==> src/rtl/text_renderer.sv <==
// Walks a NUL-terminated string in a synchronous text RAM and feeds the
// character renderer one glyph at a time, tracking a scaled cursor.
module text_renderer #(
  parameter int unsigned ADDR_W  = 8,
  parameter int unsigned X_W     = 9,
  parameter int unsigned Y_W     = 8,
  parameter int unsigned SIZE_W  = 4,
  parameter int unsigned FONT_W  = 5,
  parameter int unsigned FONT_H  = 7,
  parameter int unsigned Y_LIMIT = 240
) (
  input  logic              clock,
  input  logic              resetn,
  input  logic              start,
  input  logic [ADDR_W-1:0] text_base,
  input  logic [ADDR_W-1:0] max_len,
  input  logic [X_W-1:0]    origin_x,
  input  logic [Y_W-1:0]    origin_y,
  input  logic [SIZE_W-1:0] size,
  input  logic [X_W-1:0]    wrap_x,
  output logic [ADDR_W-1:0] mem_addr,
  input  logic [6:0]        mem_rdata,
  output logic [6:0]        char,
  output logic [X_W-1:0]    char_x,
  output logic [Y_W-1:0]    char_y,
  output logic [SIZE_W-1:0] char_size,
  output logic              char_enable,
  input  logic              char_finished,
  output logic              busy,
  output logic              done
);

  localparam int unsigned XE = X_W + 1;
  localparam int unsigned YE = Y_W + 1;
  localparam int unsigned CE = ADDR_W + 1;
  localparam logic [6:0] CH_NUL = 7'h00;
  localparam logic [6:0] CH_NL  = 7'h0A;
  localparam logic [6:0] CH_SP  = 7'h20;

  typedef enum logic [2:0] {
    S_IDLE, S_FETCH, S_DECODE, S_RENDER, S_RELEASE, S_ADVANCE, S_DONE
  } state_e;

  state_e              state_q, state_d;
  logic [ADDR_W-1:0]   len_q, len_d;
  logic [X_W-1:0]      org_x_q, org_x_d;
  logic [SIZE_W-1:0]   size_q, size_d;
  logic [X_W-1:0]      wrap_q, wrap_d;
  logic [XE-1:0]       x_q, x_d;
  logic [YE-1:0]       y_q, y_d;
  logic [ADDR_W-1:0]   count_q, count_d;
  logic [ADDR_W-1:0]   mem_addr_q, mem_addr_d;
  logic [6:0]          char_q, char_d;
  logic [X_W-1:0]      char_x_q, char_x_d;
  logic [Y_W-1:0]      char_y_q, char_y_d;
  logic [SIZE_W-1:0]   char_size_q, char_size_d;
  logic                char_enable_q, char_enable_d;
  logic                busy_q, busy_d;
  logic                done_q, done_d;

  logic [XE-1:0] step_w, glyph_w, x_g;
  logic [YE-1:0] step_h, glyph_h, y_g;
  logic          wrap_c;
  logic [CE-1:0] cnt_inc;

  // Cursor sums saturate one bit wider than the screen so overflow always reads as out of bounds.
  function automatic logic [XE-1:0] sat_x(input logic [XE-1:0] a, input logic [XE-1:0] b);
    logic [XE:0] s;
    s = {1'b0, a} + {1'b0, b};
    return s[XE] ? {XE{1'b1}} : s[XE-1:0];
  endfunction

  function automatic logic [YE-1:0] sat_y(input logic [YE-1:0] a, input logic [YE-1:0] b);
    logic [YE:0] s;
    s = {1'b0, a} + {1'b0, b};
    return s[YE] ? {YE{1'b1}} : s[YE-1:0];
  endfunction

  always_comb begin
    step_w  = XE'(size_q) * XE'(FONT_W + 1);
    glyph_w = XE'(size_q) * XE'(FONT_W);
    step_h  = YE'(size_q) * YE'(FONT_H + 1);
    glyph_h = YE'(size_q) * YE'(FONT_H);
    wrap_c  = (sat_x(x_q, glyph_w) > XE'(wrap_q)) && (x_q != XE'(org_x_q));
    x_g     = wrap_c ? XE'(org_x_q) : x_q;
    y_g     = wrap_c ? sat_y(y_q, step_h) : y_q;
    cnt_inc = CE'(count_q) + CE'(1);
  end

  // Next-state and output decode.
  always_comb begin
    state_d       = state_q;
    len_d         = len_q;
    org_x_d       = org_x_q;
    size_d        = size_q;
    wrap_d        = wrap_q;
    x_d           = x_q;
    y_d           = y_q;
    count_d       = count_q;
    mem_addr_d    = mem_addr_q;
    char_d        = char_q;
    char_x_d      = char_x_q;
    char_y_d      = char_y_q;
    char_size_d   = char_size_q;
    char_enable_d = char_enable_q;
    busy_d        = busy_q;
    done_d        = 1'b0;
    case (state_q)
      S_IDLE: begin
        if (start) begin
          len_d   = max_len;
          org_x_d = origin_x;
          size_d  = (size == '0) ? SIZE_W'(1) : size;
          wrap_d  = wrap_x;
          x_d     = XE'(origin_x);
          y_d     = YE'(origin_y);
          count_d = '0;
          if (max_len == '0) begin
            state_d = S_DONE;
            done_d  = 1'b1;
            busy_d  = 1'b0;
          end else begin
            busy_d     = 1'b1;
            mem_addr_d = text_base;
            state_d    = S_FETCH;
          end
        end
      end
      S_FETCH: state_d = S_DECODE;
      S_DECODE: begin
        char_d = mem_rdata;
        if (mem_rdata == CH_NUL) begin
          state_d = S_DONE;
          done_d  = 1'b1;
          busy_d  = 1'b0;
        end else if (mem_rdata == CH_NL) begin
          x_d     = XE'(org_x_q);
          y_d     = sat_y(y_q, step_h);
          state_d = S_ADVANCE;
        end else if (mem_rdata == CH_SP) begin
          x_d     = sat_x(x_q, step_w);
          state_d = S_ADVANCE;
        end else begin
          x_d = x_g;
          y_d = y_g;
          if (sat_y(y_g, glyph_h) > YE'(Y_LIMIT)) begin
            state_d = S_DONE;
            done_d  = 1'b1;
            busy_d  = 1'b0;
          end else begin
            char_x_d      = X_W'(x_g);
            char_y_d      = Y_W'(y_g);
            char_size_d   = size_q;
            char_enable_d = 1'b1;
            state_d       = S_RENDER;
          end
        end
      end
      S_RENDER: begin
        if (char_finished) begin
          char_enable_d = 1'b0;
          x_d           = sat_x(x_q, step_w);
          state_d       = S_RELEASE;
        end
      end
      S_RELEASE: state_d = S_ADVANCE;
      S_ADVANCE: begin
        count_d = ADDR_W'(cnt_inc);
        if (cnt_inc == CE'(len_q)) begin
          state_d = S_DONE;
          done_d  = 1'b1;
          busy_d  = 1'b0;
        end else begin
          mem_addr_d = mem_addr_q + ADDR_W'(1);
          state_d    = S_FETCH;
        end
      end
      S_DONE:  state_d = S_IDLE;
      default: state_d = S_IDLE;
    endcase
  end

  always_ff @(posedge clock) begin
    if (!resetn) begin
      state_q       <= S_IDLE;
      len_q         <= '0;
      org_x_q       <= '0;
      size_q        <= '0;
      wrap_q        <= '0;
      x_q           <= '0;
      y_q           <= '0;
      count_q       <= '0;
      mem_addr_q    <= '0;
      char_q        <= '0;
      char_x_q      <= '0;
      char_y_q      <= '0;
      char_size_q   <= '0;
      char_enable_q <= 1'b0;
      busy_q        <= 1'b0;
      done_q        <= 1'b0;
    end else begin
      state_q       <= state_d;
      len_q         <= len_d;
      org_x_q       <= org_x_d;
      size_q        <= size_d;
      wrap_q        <= wrap_d;
      x_q           <= x_d;
      y_q           <= y_d;
      count_q       <= count_d;
      mem_addr_q    <= mem_addr_d;
      char_q        <= char_d;
      char_x_q      <= char_x_d;
      char_y_q      <= char_y_d;
      char_size_q   <= char_size_d;
      char_enable_q <= char_enable_d;
      busy_q        <= busy_d;
      done_q        <= done_d;
    end
  end

  assign mem_addr    = mem_addr_q;
  assign char        = char_q;
  assign char_x      = char_x_q;
  assign char_y      = char_y_q;
  assign char_size   = char_size_q;
  assign char_enable = char_enable_q;
  assign busy        = busy_q;
  assign done        = done_q;

endmodule

==> config.mk <==
export PLATFORM = ihp-sg13g2
export DESIGN_NAME = text_renderer
export DESIGN_NICKNAME = d
export VERILOG_FILES = /design/src/rtl/text_renderer.sv
export SDC_FILE = /design/constraint.sdc
export NUM_CORES = 1
export LEC_CHECK = 0
export ABC_CLOCK_PERIOD_IN_PS = 3100
export BUFFER_PORTS_ARGS = -buffer_cell sg13g2_buf_4
export CAP_MARGIN = 20
export CORE_MARGIN = 25
export CORE_UTILIZATION = 35
export CTS_CLUSTER_DIAMETER = 40
export CTS_CLUSTER_SIZE = 5
export DETAILED_ROUTE_END_ITERATION = 12
export MAX_ROUTING_LAYER = Metal4
export PLACE_DENSITY = 0.61
export SYNTH_ARGS = -nofsm -noshare
export SYNTH_HDL_FRONTEND = slang
export SYNTH_SLANG_ARGS = --single-unit
==> constraint.sdc <==
create_clock -name clock -period 3.1 [get_ports clock]
set_input_delay 0.62 -clock clock [delete_from_list [all_inputs] [get_ports clock]]
set_output_delay 0.62 -clock clock [all_outputs]
set_load 0.02 [all_outputs]
# ---- Yosys cells after proc, flatten, opt, wreduce, memory -nomap -nowiden
# Index checks and enable logic that the tools add are counted.
dict set report classes {
  add_sub_neg 6
  multipliers 3
  n_lt_le_gt_ge 2
  eq_ne 23
  muxes 55
  n_bitwise 4
  reduce_logical 20
}
# operator n
set ops {}
lappend ops {{$mux W10} 8}
lappend ops {{$mux W9} 7}
lappend ops {{$mux W8} 4}
lappend ops {{$pmux W8 S2} 2}
lappend ops {{$pmux W10 S3} 1}
lappend ops {{$mux W3} 8}
lappend ops {{$add A10 B7 Y11} 2}
lappend ops {{$add A9 B7 Y10} 2}
lappend ops {{$mux W1} 19}
lappend ops {{$ne A2 B2 Y1 const B} 9}
lappend ops {{$pmux W3 S6} 1}
lappend ops {{$pmux W9 S2} 1}
lappend ops {{$mul A4 B3 Y7 const B} 2}
lappend ops {{$ne A3 B3 Y1 const B} 4}
lappend ops {{$reduce_and A4 Y1} 3}
lappend ops {{$reduce_and A6 Y1} 2}
lappend ops {{$gt A10 B9 Y1} 1}
lappend ops {{$ne A10 B9 Y1} 1}
lappend ops {{$reduce_and A5 Y1} 2}
lappend ops {{$add A8 B1 Y9 const B} 1}
lappend ops {{$eq A9 B8 Y1} 1}
lappend ops {{$gt A9 B8 Y1 const B} 1}
lappend ops {{$add A8 B1 Y8 const B} 1}
lappend ops {{$logic_not A8 Y1} 1}
lappend ops {{other kinds (18)} 29}
dict set report word_totals {
  register_bits 99
  input_bits 57
}

# ---- Logic depth before layout (Yosys ltp)
# Gate-level depths: netlist of the first run.
dict set report logic_depth {
  ltp_word 14
  mapped_depth 26
}

# ---- Worst setup path after synthesis of the first run
# No wires, ideal clock.
dict set report synth_path {
  kind {reg2reg}
  startpoint {register size_q[2]}
  endpoint {register char_x_q[0] (netlist: char_x[0])}
  setup_ns 0.122
  arrival_ns 3.130
  t_required_ns 2.978
  path_slack_ns -0.152
  path_stages_with_launch 25
  path_buffers 7
  period_less_slack_ns 3.252
  path_cell_list {dfrbpq_1 buf_8 buf_4 a21oi_1 nor4_2 xor2_1 a221oi_1 buf_4 or3_1 buf_4 a221oi_1 a22oi_1 a221oi_1 a21o_1 buf_4 buf_8 nand4_1 o21ai_1 xor2_1 xnor2_1 xnor2_1 nor3_2 a21o_1 buf_8 mux2_1}
}
dict set report synth_between {
  elab_chain_cells 11
}
# item line_no
set synth_lines {}
lappend synth_lines {{start: declaration} 47} ;# logic [SIZE_W-1:0] size_q, size_d;
lappend synth_lines {{start signal: assignment} 205} ;# size_q <= size_d;
lappend synth_lines {{$mul A4 B3 Y7} 81} ;# glyph_w = XE'(size_q) * XE'(FONT_W);
lappend synth_lines {{$add A10 B7 Y11} 69} ;# s = {1'b0, a} + {1'b0, b};
lappend synth_lines {{$mux W10} 70} ;# return s[XE] ? {XE{1'b1}} : s[XE-1:0];
lappend synth_lines {{$gt A10 B9 Y1} 84} ;# wrap_c = (sat_x(x_q, glyph_w) > XE'(wrap_q)) && (x_q != XE'(org_x_q));
lappend synth_lines {{$logic_and A1 B1 Y1} 84}
lappend synth_lines {{$mux W9} 86} ;# y_g = wrap_c ? sat_y(y_q, step_h) : y_q;
lappend synth_lines {{$add A9 B7 Y10} 75} ;# s = {1'b0, a} + {1'b0, b};
lappend synth_lines {{$mux W9} 76} ;# return s[YE] ? {YE{1'b1}} : s[YE-1:0];
lappend synth_lines {{$gt A9 B8 Y1} 146} ;# if (sat_y(y_g, glyph_h) > YE'(Y_LIMIT)) begin
lappend synth_lines {{$not A1 Y1 (no line)} -}
lappend synth_lines {{$reduce_and A5 Y1 (no line)} -}
lappend synth_lines {{end signal: assignment} 212} ;# char_x_q <= char_x_d;
lappend synth_lines {{end: declaration} 54} ;# logic [X_W-1:0] char_x_q, char_x_d;
# Parallel ways exist; a longest one is shown, timed or not. The select of a mux whose other input is x is not followed.
# A chain may end at the register's enable or synchronous reset.

# ---- Final worst setup path of the first run
dict set report layout_path {
  startpoint {register size_q[0]}
  endpoint {register char_x_q[2] (netlist: char_x[2])}
}
# Same word-level chain as after synthesis.

==> summary.md, run 1 <==
| Metric | Value |
|---|---|
| Result of the run | finished with violations |
| Failing checks | fanout limit, setup timing |
| Total congestion overflow after global routing | 0 |
| Library cell with the largest summed area after synthesis | dfrbpq_1 |
| Std cell rows | 52 |
| Setup repair after global routing missed its margin | true |
| # DRC | 0 |
| Commonest cells after routing, fill and taps aside | buf_1 (196), nand2_1 (140), a21oi_1 (121), tiehi (99) |
| TritonCTS clock tree | done |
| CTS root buffer | buf_8 |
| Area of the core | 39200 um2 |
| Setup WS pre-CTS | -428 ps |
| Slew of the pin with the lowest slew margin | 777 ps |
| Shortest clock period the worst path allows after layout | 3500 ps |
| Total instance count after detailed placement | 1358 |
| Critical path fanouts, max | 8 |
| Worst slew margin relative to its limit | 0.690 |
| Nets@finish | 1456 |
| Die Wd | 250 um |
| Crit. End Element | flip-flop |
| Number of I/O port buffers | 95 |
| I/O pins | 96 |
| Synthesized area divided by synthesized cell count | 13.3 um2 |
| Post-detailed-placement half-perimeter wirelength | 27800 um |
| Final cell count without fillers | 1410 |
| Max VDD drop | 24.4 mV |
| Power per Cell Area | 374 nW/um2 |
| Most used flip-flop cell after synthesis | dfrbpq_1 |
| Die height | 250 um |
| Vias post-DR | 8093 |
| Total power after layout | 6710 uW |
| Fill count | 2477 |
| Element type at the critical path start | flip-flop |
| Maximum number of buffers from clock root to sink | 2 |
| Number of CTS-inserted buffers | 17 |
| Pins over their fanout limit | 1 |
| Count of final max-slew check failures | 0 |
| Final setup vio count | 26 |
| Path category of the worst min-delay check | reg -> reg |
| Number of well-tap cells placed | 0 |
| Commonest non-fill, non-tap cell in the layout | buf_1 |
| Final antenna diode count | 0 |
| Die ar. | 62400 um2 |
| Proportion of netlist area held by the largest area contributor | 0.347 |
| Overall routed net length | 34400 um |
| Wire length of the first global-routing pass | 52700 um |
| Type of the worst setup path | reg -> reg |
| CTS HTree Levels | 4 |
| Pin count of the biggest net entering global routing | 17 |
| Router iterations before antenna repair | 4 |
| Antenna viol nets, final | 0 |
| Area growth from synthesis to layout | 28.4% |
| Amount of wire on Metal4 after detailed routing | 1090 um |
| Final hold violation count | 0 |
| Period utilization | 1.13 |
| Register bit total from synthesis | 99 |
| Wire length on Metal2 | 16700 um |
| Detailed router's first-iteration violation count | 340 |
| Synthesis warning total | 1 |
| Post-synthesis instance area | 14000 um2 |
| Register area share after synthesis | 0.347 |
| Vias in the first global route | 8249 |
| Hold-fix buffers, CTS | 0 |
| Synth area leaders | dfrbpq_1 (35%), a21oi_1 (8.2%), nand2_1 (7.4%) |
| Max frequency | 285 MHz |
| Required time of the worst setup path | 3290 ps |
| Worst Skew | 7.14 ps |
| Global router's overall resource usage | 0.100 |
| Worst EP arrival | 3690 ps |
| Register clock-pin slew on the reported worst setup and hold paths | 30 ps |
| Leakage power of the design | 1.40 uW |
| Routed len/inst | 24.4 um |
| Number of distinct library cell variants in the gate-level netlist after synthesis | 37 |
| Final GP Congestion | 0.675 |
| Clock Sink Count | 99 |
| Antenna violations before repair | 0 |
| Wire length on Metal3 | 16500 um |
| Initial core utilization | 0.357 |
| Share of cells above drive strength 1 | 0.121 |
| Worst setup slack after layout | -403 ps |
| Cells after Synth | 1049 |
| Avg Vias per Cell | 5.74 |
| Insertion delay to the later sink of the worst-skew pair | 310 ps |
| MaxCap Viol Count | 0 |
[metrics by stage]
stage / setup TNS [ps] / utilization / cell area (um2) / hold slack, ps
finish: -10190 / 0.459 / 18000 / 300
global route: -18160 / 0.459 / 18000 / 317
CTS: -8330 / 0.456 / 17900 / 307
detailed placement: -11040 / 0.430 / 16900 / 297
global placement: -9230 / 0.430 / 16900 / 291
floorplan: -2190 / - / 14700 / 278
[Yosys cell counts, types with 6 or more instances]
master / count
buf_8: 7
nor2b_1: 11
o21ai_1: 82
nor3_1: 28
dfrbpq_1: 99
nand2b_1: 17
nand4_1: 12
a21oi_1: 126
a221oi_1: 26
nand2_1: 142
xor2_1: 16
or3_1: 6
nand3_1: 26
xnor2_1: 42
buf_4: 10
a21o_1: 18
and2_1: 59
buf_2: 7
buf_1: 68
mux2_1: 30
nor2_1: 95
or2_1: 8
nor4_1: 13
inv_1: 36
a22oi_1: 39
[sequential cells by signal, summed over array words and instances, names as in the netlist, 9 cells and up]
register and count:
char_x 9, org_x_q 9, wrap_q 9, x_q 10
y_q 9
[kinds of logic (layout without fill, tap and decap cells)]
family,count (synthesis),count (layout),share of synthesized area
flip-flops,99,99,0.347
XOR/XNOR,58,58,0.0602
multiplexers,30,30,0.0389
other,1,99,0.000519
buffers and inverters,129,392,0.0768
AO/OA/AOI/OAI,292,292,0.210
AND/OR/NAND/NOR,440,440,0.267
[critical path: stages (launching register included)]
cell	delay, ps
dfrbpq_1	230
buf_1	100
or2_1	100
a21oi_2	40
nor4_2	140
xor2_1	150
a221oi_1	90
buf_2	110
or3_1	190
a221oi_1	250
a22oi_1	130
a221oi_1	200
buf_2	140
a21o_2	150
buf_4	120
a21oi_1	60
o21ai_1	120
a21o_1	120
a221oi_1	90
buf_1	90
a221oi_1	210
nand3_1	160
a21o_1	180
buf_8	100
mux2_1	130
[path summary, 6_finish.rpt]
path                            slack (ps)  cells after the start      start         to
worst max register to register        -400                     24  size_q[0]  char_x[2]
worst min register to register         300                      2    char[0]    char[0]
worst min-delay path                   300                      2    char[0]    char[0]
worst max-delay path                  -400                     24  size_q[0]  char_x[2]
[cell type report]
cell class	instances	area, um2	share of cell area
Clock buffer	17	749	0.0417
Clock inverter	13	70.8	0.00394
Inverter	37	207	0.0115
Multi-Input combinational cell	820	8130	0.453
Sequential cell	99	4860	0.270
Tie cell	99	719	0.0400
Timing Repair Buffer	325	3230	0.180
[per-layer routing]
layer / part of all wire / track usage / vias up
Metal1: - / - / 4312
Metal2: 0.49 / 0.166 / 3604
Metal3: 0.48 / 0.127 / 177
Metal4: 0.032 / 0.000557 / 0
Metal5: 0 / - / -
[timing repair]
action / in CTS / in global routing
gates resized for setup: 16 / 17
endpoints found under the setup margin: 32 / 42
pin swaps: 22 / 22
setup buffers: 20 / 5
cloned: 0 / 0
[power breakdown]
part           internal, uW  switching [uW]
combinational          1400            1770
sequential             2120             190
clock                   786             431
total                  4320            2400
Power figures use the tool's default switching activity.
==> inputs of run 2 (changes only) <==
--- a/config.mk
+++ b/config.mk
@@ -8,13 +8,15 @@
 export ABC_CLOCK_PERIOD_IN_PS = 3100
 export BUFFER_PORTS_ARGS = -buffer_cell sg13g2_buf_4
 export CAP_MARGIN = 20
+export CELL_PAD_IN_SITES_DETAIL_PLACEMENT = 0
+export CELL_PAD_IN_SITES_GLOBAL_PLACEMENT = 1
 export CORE_MARGIN = 25
 export CORE_UTILIZATION = 35
 export CTS_CLUSTER_DIAMETER = 40
 export CTS_CLUSTER_SIZE = 5
 export DETAILED_ROUTE_END_ITERATION = 12
 export MAX_ROUTING_LAYER = Metal4
-export PLACE_DENSITY = 0.61
+export PLACE_DENSITY = 0.74
 export SYNTH_ARGS = -nofsm -noshare
 export SYNTH_HDL_FRONTEND = slang
 export SYNTH_SLANG_ARGS = --single-unit
==> summary.md, run 2 (synthesis gave the netlist of run 1 again) <==
| Metric | Value |
|---|---|
| Fill count | 2469 (-0.32%) |
| Die height | 250 um (unchanged) |
| Routed len/inst | 24.9 um (+1.9%) |
| Max VDD drop | 7.27 mV (-70%) |
| Post-detailed-placement half-perimeter wirelength | 28700 um (+3.1%) |
| Router iterations before antenna repair | 5 (+1) |
| Die Wd | 250 um (unchanged) |
| Timing startpoint of the critical path | size_q[2] |
| Detailed router's first-iteration violation count | 480 (+41%) |
| Hold path startpoint | wrap_q[6] |
| Count of final max-slew check failures | 0 (unchanged) |
| Area growth from synthesis to layout | 32.5% |
| Required time of the worst setup path | 3290 ps (about the same) |
| Area occupied by registers | 4860 um2 (about the same) |
| Pins over their fanout limit | 1 (unchanged) |
| Number of I/O port buffers | 95 (unchanged) |
| Overall routed net length | 36000 um (+4.8%) |
| Area of the core | 39200 um2 (unchanged) |
| Worst slew margin relative to its limit | 0.686 (-0.00364) |
| Avg Vias per Cell | 5.81 (+1.2%) |
| Antenna viol nets, final | 0 (unchanged) |
| Total instance count after detailed placement | 1368 (+0.74%) |
| Power per Cell Area | 387 nW/um2 (+3.5%) |
| Share of cells above drive strength 1 | 0.143 (+0.0223) |
| Leakage power of the design | 1.37 uW (-2.2%) |
| Beginning of the worst register-to-register path | size_q[2] |
| Final hold violation count | 0 (unchanged) |
| Slew of the pin with the lowest slew margin | 786 ps (+9.13 ps) |
| Critical path fanouts, max | 7 (-1) |
| Commonest non-fill, non-tap cell in the layout | buf_1 |
| Kind of cell adding the most delay to the critical path | compound AO/OA/AOI/OAI gates |
| Element type at the critical path start | flip-flop |
| Shortest clock period the worst path allows after layout | 3630 ps (+127 ps) |
| Vias post-DR | 8414 (+4.0%) |
| Period utilization | 1.17 (+0.0411) |
| Area of combinational cells with multiple inputs | 8250 um2 (+1.5%) |
| Commonest cells after routing, fill and taps aside | buf_1 (223), nand2_1 (136), a21oi_1 (111), tiehi (99), buf_4 (97) |
| CTS HTree Levels | 4 (unchanged) |
| Register with the most flip-flops | x_q |
| Number of well-tap cells placed | 0 (unchanged) |
| Clock Sink Count | 99 (unchanged) |
| Cell with the largest stage delay on the worst path | a221oi_1 |
| MaxCap Viol Count | 0 (unchanged) |
| Gate power share | 0.506 (+0.032) |
| Vias in the first global route | 8491 (+2.9%) |
| Summed negative setup slack over all endpoints | -12630 ps (-2440 ps) |
| Register clock-pin slew on the reported worst setup and hold paths | 30 ps (about the same) |
| Hold-fix buffers, CTS | 0 (unchanged) |
| Final GP Congestion | 0.664 (-1.7%) |
| Longest individual stage delay on the worst path | 240 ps (about the same) |
| Worst path bufs/invs | 10 (+4) |
| Worst EP arrival | 3820 ps (+130 ps) |
| Setup repair after global routing missed its margin | true |
| Pin count of the biggest net entering global routing | 17 (unchanged) |
| Antenna violations before repair | 0 (unchanged) |
| Die ar. | 62400 um2 (unchanged) |
| Clock share of power | 0.170 (-0.012) |
| Pint | 4640 uW (+7.4%) |
| Type of the worst setup path | reg -> reg |
| Total power after layout | 7170 uW (+6.8%) |
| Worst setup slack after layout | -531 ps (-127 ps) |
| Library cell appearing most often on the critical path | a221oi_1 |
| TritonCTS clock tree | done |
| Path category of the worst min-delay check | reg -> reg |
| Sequential Power Share | 0.324 (-0.021) |
| Result of the run | finished with violations |
| Number of flip-flops in the largest register | 10 (unchanged) |
| Cell area after layout | 18500 um2 (+3.2%) |
| Final cell count without fillers | 1449 (+2.8%) |
| Failing checks | fanout limit, setup timing |
| Power spent charging and discharging nets | 2530 uW (+5.6%) |
| Nets@finish | 1495 (+2.7%) |
| Total congestion overflow after global routing | 0 (unchanged) |
| Final antenna diode count | 0 (unchanged) |
| Initial core utilization | 0.357 (unchanged) |
| I/O pins | 96 (unchanged) |
| Crit. End Element | flip-flop |
| # DRC | 0 (unchanged) |
| Std cell rows | 52 (unchanged) |
| Placement Cell Area | 16900 um2 (+0.36%) |
| Number of CTS-inserted buffers | 17 (unchanged) |
| Maximum number of buffers from clock root to sink | 2 (unchanged) |
| Final hold slack | 301 ps (+1.29 ps) |
| Wire length of the first global-routing pass | 55600 um (+5.7%) |
| CTS root buffer | buf_8 |
| Global router's overall resource usage | 0.106 (+0.00554) |
| Switching portion of total power | 0.353 (-0.00405) |
| Worst Skew | 8.89 ps (+1.74 ps) |
| Insertion delay to the later sink of the worst-skew pair | 310 ps (about the same) |
| Final setup vio count | 28 (+7.7%) |
| Max frequency | 275 MHz (-3.5%) |
-- run 2: cell types whose count changed in the layout (fill, tap and decap cells not counted), sizes merged --
cell and delta:
buf +39
-- run 2: metrics by stage --
stage | setup slack [ps] | utilization
4_1_cts | -410 | 0.463
5_1_grt | -788 | 0.473
3_3_place_gp | -402 | 0.432
6_report | -531 | 0.473
3_5_place_dp | -560 | 0.432
2_1_floorplan | -125 | -
-- run 2: worst paths after layout --
path,endpoint,slack (ps),cells after the start
worst max-delay path,char_x[8],-530,27
worst min-delay path,wrap_q[6],300,2
worst max register to register,char_x[8],-530,27
worst min register to register,wrap_q[6],300,2
-- run 2: repair_timing --
action,4_1_cts,5_1_grt
pin swaps,34,42
setup endpoints to repair,30,39
gates resized for setup,24,48
setup buffers,41,17
-- run 2: cell type report --
cell class | count | area share
clock inverters | 13 | 0.00382
inverters | 37 | 0.0112
flip-flops and latches | 99 | 0.262
multi-input cells | 820 | 0.445
tie cells | 99 | 0.0388
repair buffers | 364 | 0.199
clock buffers | 17 | 0.0404
-- run 2: power by group through the flow --
stage / Sequential, uW / Clock (uW) / Combinational (uW)
finish: 2330 / 1210 / 3630
global route: 2350 / 1300 / 3950
CTS: 2320 / 1250 / 3180
detailed placement: 2340 / 0 / 3020
global placement: 2330 / 0 / 2990
floorplan: 2280 / 0 / 2080
-- run 2: layer usage --
layer	share of wire	wire [um]	track usage
Metal2	0.49	17700	0.182
Metal4	0.035	1270	0.000348
Metal5	0	0	-
Metal3	0.47	17000	0.129
-- run 2: worst min-delay path, delay by kind of cell, from the launching register on --
kind             cells  cell delay (ps)
flip-flops           1              170
AO/OA/AOI/OAI        1               50
AND/OR/NAND/NOR      1               40
==> inputs of run 3 (changes only) <==
--- a/config.mk
+++ b/config.mk
@@ -16,7 +16,7 @@
 export CTS_CLUSTER_SIZE = 5
 export DETAILED_ROUTE_END_ITERATION = 12
 export MAX_ROUTING_LAYER = Metal4
-export PLACE_DENSITY = 0.74
+export PLACE_DENSITY = 0.64
 export SYNTH_ARGS = -nofsm -noshare
 export SYNTH_HDL_FRONTEND = slang
 export SYNTH_SLANG_ARGS = --single-unit
==> summary.md, run 3 (synthesis gave the netlist of run 1 again) <==
| Metric | Value |
|---|---|
| Power per Cell Area | 379 nW/um2 (-2.0%) |
| Worst slew margin relative to its limit | 0.761 (+0.0750) |
| Register with the most flip-flops | x_q |
| Final GP Congestion | 0.634 (-4.5%) |
| Worst Skew | 7.20 ps (-1.69 ps) |
| Shortest clock period the worst path allows after layout | 3600 ps (-30.6 ps) |
| Result of the run | finished with violations |
| Commonest cells after routing, fill and taps aside | buf_1 (239), nand2_1 (138), a21oi_1 (113), tiehi (99), buf_4 (98) |
| Area of the core | 39200 um2 (unchanged) |
| Worst EP arrival | 3790 ps (-30 ps) |
| Hold-fix buffers, CTS | 0 (unchanged) |
| Critical path capture point | char_x[1] |
| TritonCTS clock tree | done |
| Summed negative setup slack over all endpoints | -12400 ps (+230 ps) |
| Pins over their fanout limit | 1 (unchanged) |
| Clock Sink Count | 99 (unchanged) |
| Commonest non-fill, non-tap cell in the layout | buf_1 |
| Avg Vias per Cell | 5.76 (-0.77%) |
| MaxCap Viol Count | 0 (unchanged) |
| Final hold violation count | 0 (unchanged) |
| Element type at the critical path start | flip-flop |
| Final antenna diode count | 0 (unchanged) |
| Required time of the worst setup path | 3290 ps (about the same) |
| Critical path fanouts, max | 8 (+1) |
| Global router's overall resource usage | 0.111 (+0.00537) |
| Total congestion overflow after global routing | 0 (unchanged) |
| I/O pins | 96 (unchanged) |
| Detailed router's first-iteration violation count | 443 (-7.7%) |
| Setup repair after global routing missed its margin | true |
| Max VDD drop | 10.5 mV (+45%) |
| Count of final max-slew check failures | 0 (unchanged) |
| Capturing point of the worst reg2reg path | char_x[1] |
| Router iterations before antenna repair | 5 (unchanged) |
| Overall routed net length | 37500 um (+4.1%) |
| Timing startpoint of the critical path | x_q[3] |
| Total power after layout | 7030 uW (-1.8%) |
| Routed len/inst | 25.6 um (+2.9%) |
| Std cell rows | 52 (unchanged) |
| Beginning of the worst register-to-register path | x_q[3] |
| Leakage power of the design | 1.37 uW (about the same) |
| Path category of the worst min-delay check | reg -> reg |
| Register clock-pin slew on the reported worst setup and hold paths | 30 ps (about the same) |
| Die height | 250 um (unchanged) |
| Die Wd | 250 um (unchanged) |
| R2R setup slack | -500 ps (+30 ps) |
| Total instance count after detailed placement | 1367 (-0.073%) |
| Final setup vio count | 27 (-3.6%) |
| Antenna violations before repair | 0 (unchanged) |
| Maximum number of buffers from clock root to sink | 2 (unchanged) |
| Pin count of the biggest net entering global routing | 17 (unchanged) |
| Slew of the pin with the lowest slew margin | 598 ps (-188 ps) |
| Failing checks | fanout limit, setup timing |
| Final cell count without fillers | 1467 (+1.2%) |
| # DRC | 0 (unchanged) |
| Antenna viol nets, final | 0 (unchanged) |
| Max frequency | 278 MHz (+0.85%) |
| Crit. End Element | flip-flop |
| Initial core utilization | 0.357 (unchanged) |
| Post-detailed-placement half-perimeter wirelength | 29200 um (+1.9%) |
| Nets@finish | 1513 (+1.2%) |
| Die ar. | 62400 um2 (unchanged) |
| Number of well-tap cells placed | 0 (unchanged) |
| Vias post-DR | 8453 (+0.46%) |
| Number of CTS-inserted buffers | 17 (unchanged) |
| Wire length of the first global-routing pass | 57700 um (+3.8%) |
| Insertion delay to the later sink of the worst-skew pair | 310 ps (about the same) |
| Number of flip-flops in the largest register | 10 (unchanged) |
| CTS root buffer | buf_8 |
| Number of I/O port buffers | 95 (unchanged) |
| CTS HTree Levels | 4 (unchanged) |
| Area growth from synthesis to layout | 32.7% |
| Type of the worst setup path | reg -> reg |
| Worst setup slack after layout | -500 ps (+30.6 ps) |
| Share of cells above drive strength 1 | 0.137 (-0.00584) |
| Vias in the first global route | 8784 (+3.5%) |
| Reg2reg path depth | 23 (-15%) |
| Period utilization | 1.16 (-0.00986) |
==> run 3: report_power, final <==
| group | internal (uW) | switching (uW) |
|---|---|---|
| combinational | 1590 | 1900 |
| sequential | 2130 | 194 |
| clock | 786 | 439 |
| total | 4500 | 2530 |
==> run 3: worst max-delay path, cell delays in order (launching register included) <==
cell      delay, ps
dfrbpq_1        270
nand2b_1        130
a21oi_2          70
nor4_2          200
xor2_1          150
a221oi_1         90
buf_2           120
or3_1           160
a221oi_1        210
buf_1           130
a22oi_1          90
a221oi_1        170
buf_2           140
a21o_2          160
buf_8           100
a21oi_1          60
o21ai_1         160
a21o_1          160
a221oi_1        100
a221oi_1        210
nand3_1         180
a21o_2          210
buf_8           100
mux2_1          130
==> run 3: stage by stage <==
step,util,instance area (um2),worst slack (ps),hold slack (ps)
2_1_floorplan,-,14700,-125,278
3_3_place_gp,0.432,16900,-396,288
3_5_place_dp,0.432,16900,-494,292
4_1_cts,0.469,18400,-311,301
5_1_grt,0.474,18600,-759,320
6_report,0.474,18600,-500,301
==> run 3: layout make-up <==
cell class,instances,area [um2]
clock buffers,17,749
clock inverters,13,70.8
fillers,2469,20600
inverters,37,209
multi-input cells,820,8200
flip-flops and latches,99,4860
tie cells,99,719
repair buffers,382,3750
==> run 3: how the worst min path moves through the flow <==
stage	from	end	slack [ps]	cells past startpoint
CTS	wrap_q[6]	wrap_q[6]	300	2
floorplan	wrap_q[6]	wrap_q[6]	280	2
global route	wrap_q[6]	wrap_q[6]	320	2
finish	char[4]	char[4]	300	2
detailed placement	wrap_q[6]	wrap_q[6]	290	2
global placement	wrap_q[6]	wrap_q[6]	290	2
==> run 3: routing by layer <==
layer | vias up | GRT usage | wire (um)
Metal1 | 4436 | - | -
Metal2 | 3859 | 0.184 | 18500
Metal3 | 158 | 0.139 | 17900
Metal4 | 0 | 0.00439 | 1140
Metal5 | - | - | 0
==> run 3: timing repair <==
action	in CTS	in global routing
endpoints found under the setup margin	34	42
gates resized for setup	32	24
pin swaps	45	27
setup buffers	63	12
